$ cat config.mk
export PLATFORM = asap7
export DESIGN_NAME = key_click_decoder
export DESIGN_NICKNAME = d
export VERILOG_FILES = /design/src/rtl/key_click_decoder.sv
export SDC_FILE = /design/constraint.sdc
export NUM_CORES = 1
export LEC_CHECK = 0
export ABC_AREA = 1
export CAP_MARGIN = 30
export CORE_MARGIN = 1
export CORE_UTILIZATION = 35
export CORNER = BC
export CTS_CLUSTER_SIZE = 12
export DETAILED_ROUTE_END_ITERATION = 12
export DONT_BUFFER_PORTS = 1
export PLACE_DENSITY = 0.47
export SLEW_MARGIN = 20
export SYNTH_ARGS = -nofsm -noshare
export SYNTH_HDL_FRONTEND = slang
export SYNTH_SLANG_ARGS = --single-unit
$ cat constraint.sdc
# times in ps, capacitances in fF
create_clock -name sys_clk -period 200 [get_ports sys_clk]
set_input_delay 20 -clock sys_clk [delete_from_list [all_inputs] [get_ports sys_clk]]
set_output_delay 20 -clock sys_clk [all_outputs]
set_load 5 [all_outputs]
$ cat src/rtl/key_click_decoder.sv
// -----------------------------------------------------------------------------
// key_click_decoder
//
// Purpose:
//   Consumes the single-cycle debounced press pulse from key_debounce and
//   classifies each burst of presses as a single, double or triple click.
//   A press joins the open burst if it arrives within CNT_WIN+1 edges of the
//   previous press; a third press closes the burst at once as a triple click.
//   Exactly one registered one-cycle flag is emitted per classified burst.
//
// Optional feature (compile-time macro KEY_CLICK_HOLDOFF_EN):
//   When defined, every decision is followed by a HOLD lockout of CNT_HOLD+1
//   cycles during which key_flag is ignored and busy stays high.
//   When undefined, the HOLD state and hold counter are not built.
//
// Parameters:
//   CNT_WIN  - max gap (cycles) between presses of one burst
//   CNT_HOLD - lockout length after a decision (holdoff build only)
//
// Ports:
//   sys_clk     in   system clock, rising edge
//   sys_rst_n   in   asynchronous active-low reset
//   key_flag    in   one-cycle debounced press pulse
//   single_flag out  one-cycle pulse, burst of 1 press
//   double_flag out  one-cycle pulse, burst of 2 presses
//   triple_flag out  one-cycle pulse, burst of 3 presses
//   busy        out  high while a burst is open (or in holdoff)
// -----------------------------------------------------------------------------
module key_click_decoder #(
  parameter logic [23:0] CNT_WIN  = 24'd12_499_999,
  parameter logic [23:0] CNT_HOLD = 24'd2_499_999
) (
  input  logic sys_clk,
  input  logic sys_rst_n,
  input  logic key_flag,
  output logic single_flag,
  output logic double_flag,
  output logic triple_flag,
  output logic busy
);

`ifdef KEY_CLICK_HOLDOFF_EN
  typedef enum logic [1:0] {IDLE, WAIT, HOLD} state_t;
`else
  typedef enum logic [1:0] {IDLE, WAIT} state_t;

  // CNT_HOLD only shapes the holdoff build; this empty block keeps the
  // parameter referenced so both builds share one parameter list.
  if (CNT_HOLD == 24'd0) begin : g_hold_param_ref
  end
`endif

  state_t      state, state_nxt;
  logic [1:0]  click_cnt, click_nxt;
  logic [23:0] win_cnt, win_nxt;
  logic        single_nxt, double_nxt, triple_nxt, busy_nxt;
  logic        decide;
`ifdef KEY_CLICK_HOLDOFF_EN
  logic [23:0] hold_cnt, hold_nxt;
`endif

  // ---- Stage: next-state and output decode --------------------------------
  always_comb begin
    state_nxt  = state;
    click_nxt  = click_cnt;
    win_nxt    = win_cnt;
    single_nxt = 1'b0;
    double_nxt = 1'b0;
    triple_nxt = 1'b0;
    decide     = 1'b0;
`ifdef KEY_CLICK_HOLDOFF_EN
    hold_nxt   = hold_cnt;
`endif

    case (state)
      IDLE: begin
        if (key_flag) begin
          click_nxt = 2'd1;
          win_nxt   = 24'd0;
          state_nxt = WAIT;
        end
      end

      WAIT: begin
        // A press wins over window expiry, so a press landing exactly on the
        // expiry edge still joins the burst.
        if (key_flag && (click_cnt == 2'd2)) begin
          triple_nxt = 1'b1;
          decide     = 1'b1;
        end else if (key_flag) begin
          click_nxt = click_cnt + 2'd1;
          win_nxt   = 24'd0;
        end else if (win_cnt == CNT_WIN) begin
          single_nxt = (click_cnt == 2'd1);
          double_nxt = (click_cnt == 2'd2);
          decide     = 1'b1;
        end else begin
          win_nxt = win_cnt + 24'd1;
        end
      end

`ifdef KEY_CLICK_HOLDOFF_EN
      HOLD: begin
        // key_flag is deliberately ignored here.
        if (hold_cnt == CNT_HOLD) begin
          state_nxt = IDLE;
        end else begin
          hold_nxt = hold_cnt + 24'd1;
        end
      end
`endif

      default: state_nxt = IDLE;
    endcase

    if (decide) begin
      click_nxt = 2'd0;
      win_nxt   = 24'd0;
`ifdef KEY_CLICK_HOLDOFF_EN
      hold_nxt  = 24'd0;
      state_nxt = HOLD;
`else
      state_nxt = IDLE;
`endif
    end

    busy_nxt = (state_nxt != IDLE);
  end

  // ---- Stage: state and output registers ----------------------------------
  always_ff @(posedge sys_clk or negedge sys_rst_n) begin
    if (!sys_rst_n) begin
      state       <= IDLE;
      click_cnt   <= 2'd0;
      win_cnt     <= 24'd0;
      single_flag <= 1'b0;
      double_flag <= 1'b0;
      triple_flag <= 1'b0;
      busy        <= 1'b0;
    end else begin
      state       <= state_nxt;
      click_cnt   <= click_nxt;
      win_cnt     <= win_nxt;
      single_flag <= single_nxt;
      double_flag <= double_nxt;
      triple_flag <= triple_nxt;
      busy        <= busy_nxt;
    end
  end

`ifdef KEY_CLICK_HOLDOFF_EN
  always_ff @(posedge sys_clk or negedge sys_rst_n) begin
    if (!sys_rst_n) begin
      hold_cnt <= 24'd0;
    end else begin
      hold_cnt <= hold_nxt;
    end
  end
`endif

endmodule

# Yosys cells after proc, flatten, opt, wreduce, memory -nomap -nowiden
# Index checks and enable logic that the tools add are counted.
totals:
  wordCells: 51
  input_bits: 3
  ff_bits: 32
  out_inout_bits: 4
classes:
  n_mux: 28
  n_reduce_logical: 6
  addsub: 2
  eq_ne: 8
ops:
  columns: ["op", "count"]
  rows:
  - ["24-bit 2-to-1 mux", 5]
  - ["24-bit case mux with 2 select lines", 1]
  - ["24-bit by 1-bit adder with 24-bit output, second input constant", 1]
  - ["24-bit == test, second input constant", 1]
  - ["1-bit 2-to-1 mux", 14]
  - ["2-bit 2-to-1 mux", 6]
  - ["3-bit inequality test, second input constant", 3]
  - ["2-bit case mux with 2 select lines", 2]
  - ["4-bit AND reduction", 2]
  - ["2-bit by 1-bit == test with 1-bit output, second input constant", 2]
  - ["4-bit inequality test, second input constant", 1]
  - ["3-bit nonzero test", 1]
  - ["2-bit by 1-bit adder with 2-bit output, second input constant", 1]
  - ["2-bit == test, second input constant", 1]
  - ["2-bit zero test", 1]
  - ["2-bit nonzero test", 1]
  - ["1-bit logical AND", 1]

# Longest topological paths before layout
logic_depth:
  depth_word: 7
  ltp_mapped: 9
  depth_no_buf: 8

# Worst setup path before layout
# No wires, ideal clock.
synth_path:
  path_kind: "reg2reg"
  startpoint: "register win_cnt[0]"
  endpoint: "register win_cnt[0]"
  t_arrival_ps: 171.6
  synth_period_minus_slack_ps: 186.8
  path_slack_ps: 13.2
  setup_ps: 15.2
  path_buffers: 2
  required_time_ps: 184.8
  stages_incl_launch_ff: 8
  path_cell_list: "DFFASRHQNx1 -> NOR2x2 -> NAND2x2 -> NOR3x2 -> AO21x1 -> BUFx6f -> BUFx12f -> AOI21x1"
synth_via:
  elab_chain_len: 7
  elab_cells_between_ends: 16
  classes_between: "add/sub (1); eq/ne (4); mux (9); reduce/logical (2)"
synth_lines:
  columns: ["element", "line_no", "rtl"]
  rows:
  - ["start, declared", "55", "logic [23:0] win_cnt, win_nxt;"]
  - ["start signal, assigned", "143", "win_cnt <= win_nxt;"]
  - ["branches (longest 7 deep; another with 24-bit by 1-bit adder with 24-bit output)", null, null]
# Several ways; the timed one is not identified. The select of a mux whose other input is x is not followed.
# A chain may end at the register's enable or synchronous reset.

# Worst setup path after layout
layout_path:
  startpoint: "register win_cnt[8]"
  endpoint: "register win_cnt[18]"
# The elaborated chain is that of the path after synthesis.

==> results.tsv <==
metric	value	unit
ant_nets	0	
die_h	11.7	um
finalHoldViolCount	0	
cp-startpoint	win_cnt[8]	
fin_crit	193	ps
synth_commonest_cells	NAND2x1 (61), INVx1 (33), DFFASRHQNx1 (30)	
max_slew_margin	68.7	%
endpoint_kind	register	
route.m3.wl	294	um
cp-start-kind	register	
status	finished clean	
clock_latency	38	ps
io_buffers	0	
syn-instance-count	250	
cts.path.max_buffers	2	
grt_use_total	5.76	%
rr_startpoint	win_cnt[8]	
slowest_stage	DFFASRHQNx1	
final_util	42.0	%
p_leak	20.3	nW
grt_pass1_wl	973	um
worstMarginPinSlew	100	ps
hold_path.class	in2reg	
synth_cell_types	28	
grt_overflow	0	
synth.most_common_cell	NAND2x1	
ys.flop_type	DFFASRHQNx1	
syn_area	33.2	um2
worstPathCellList	NAND2x2 -> NOR3x1 -> NAND2x1 -> NOR2x2 -> AO21x1 -> BUFx6f -> OAI21x1	
cp.arrival	216	ps
routedWlPerCell	1.61	um
cts.clk_slew.worst_paths	22	ps
yosysWarnings	1	
start_util	36.3	%
area_growth	15.7	%
ys_ff_latch	30	
root_buffer	BUFx2	
nets	306	
synth_top_area_share	34.3	%
powerDensity	14400	mW/mm2
max_freq	5190	MHz
wl	601	um
hpwl	462	um
drtIter0Drc	46	
vias	2062	
m2_length	268	um
rsz0062_at_grt	false	
finClkSkew	4.16	ps
cts_inserted_buffers	5	
synthTopCellsByArea	DFFASRHQNx1 (34%), NAND2x1 (16%), OAI21x1 (9.9%), XOR2x2 (8.2%), NOR2x1 (7.7%)	
fp-row-count	35	
dr.pass1.iters	3	
grt_max_degree	31	
worst-path-max-fanout	16	
dr_wl_m4	29	um
cts_max_level	2	
drc	0	
gp_congestion	0.588	
drv_cap	0	
min_from	key_flag	
core	91.3	um2
setup_tns	0	ps
io_pins	7	
path_delay_family	flip-flops	
async_flop_share	100	%
worstSetupPathType	reg2reg	
required	224	ps
grt_pass1_vias	1868	
post-route-period-util	96.3	%
fp.dieW	11.7	um
seq_area_frac_synth	34.3	%
cts_sinks	30	
cp_num_buf_inv	1	
cts_tree	built	
finalMaxSlewViolations	0	
syn_area_per_cell	0.133	um2
finalSetupViolations	0	
viasPerCell	5.51	
drive_above_1_share	23.0	%
ir_worst_vdd	4.25	mV
cts_resized	0	
fp.dieArea	138	um2
max_stage_delay	60	ps
n_antenna_cell	0	
synth_top_area_cell	DFFASRHQNx1	
## cell usage in the layout, fill, tap and decap left out, types with 2 or more instances in the layout
master       synthesis  layout
AND2x2               2       2
AND3x1               4       4
AO21x1               2       2
AOI21x1              3       3
BUFx2                2      10
BUFx3                2      20
BUFx6f               3       2
DFFASRHQNx1         30      30
INVx1               33      33
INVx2                3       3
NAND2x1             61      61
NAND2x2              3       3
NAND3x1              5       5
NOR2x1              29      29
NOR2x2               4       4
NOR3x1               3       3
OA21x2               2       2
OAI21x1             28      28
OR2x2                2       2
OR4x1                4       4
TIEHIx1              1      30
XOR2x2              17      17
## flip-flops by register name (all words and copies together) (netlist names)
| register | flops |
|---|---|
| triple_flag | 1 |
| double_flag | 1 |
| single_flag | 1 |
| win_cnt | 24 |
| state | 1 |
| click_cnt | 2 |
## worst paths after layout
check | end | slack [ps] | cells after the start
min in group asynchronous | win_cnt[2] | 5 | 2
setup reg to reg | win_cnt[18] | 7 | 7
hold / removal | single_flag | 5 | 4
max in group asynchronous | win_cnt[15] | 171 | 2
setup / recovery | win_cnt[18] | 7 | 7
hold reg to reg | win_cnt[20] | 56 | 3
## layer usage
metal  track usage (%)  part of all wire, %
M7                   0                    0
M6                   0                    0
M5                1.25                  1.3
M4                1.59                  4.8
M3                11.4                   49
M2                13.8                   45
## worst register-to-register path, stage delays in order, from the launching register on
cell and delay [ps]:
DFFASRHQNx1 60, NAND2x2 18, NOR3x1 11, NAND2x1 16
NOR2x2 12, AO21x1 21, BUFx6f 19, OAI21x1 22
## cell type report
type                            instances  area, um2
Fill cell                             519       53.0
Timing Repair Buffer                   26       2.33
Inverter                               37       1.72
Multi-Input combinational cell        173       18.7
Sequential cell                        30       11.4
Clock buffer                            8      0.846
Tie cell                               30       1.31
Tap cell                               70       2.04
## per-stage QoR
stage	worst slack [ps]	instances	power (mW)	hold slack [ps]	instance area, um2
5_1_grt	0.223	374	0.575	3.25	38.4
3_5_place_dp	8.37	354	0.372	3.98	36.5
6_report	7.45	374	0.554	4.64	38.4
2_1_floorplan	13.2	279	0.361	3.10	34.4
4_1_cts	5.44	365	0.555	0.515	37.6
3_3_place_gp	6.39	354	0.372	4.02	36.5
## power breakdown
part	switching [mW]	internal [mW]	leakage, nW
Sequential	0.0233	0.168	3.07
Clock	0.0831	0.0959	0.641
Combinational	0.115	0.0683	16.6
## kinds of logic after synthesis
group,Yosys count,share of synthesized area [%]
flip-flops,30,34.3
other,1,0.132
XOR/XNOR,18,8.71
AND/OR/NAND/NOR,119,35.2
AO/OA/AOI/OAI,36,12.6
buffers and inverters,46,9.06
## repair_timing
item | in CTS | in global routing
setup buffers | 0 | 8
setup endpoints to repair | 0 | 11
hold buffers | 3 | 1
endpoints found under the hold margin | 34 | 1
No activity file was read; power rests on OpenSTA's default activity.
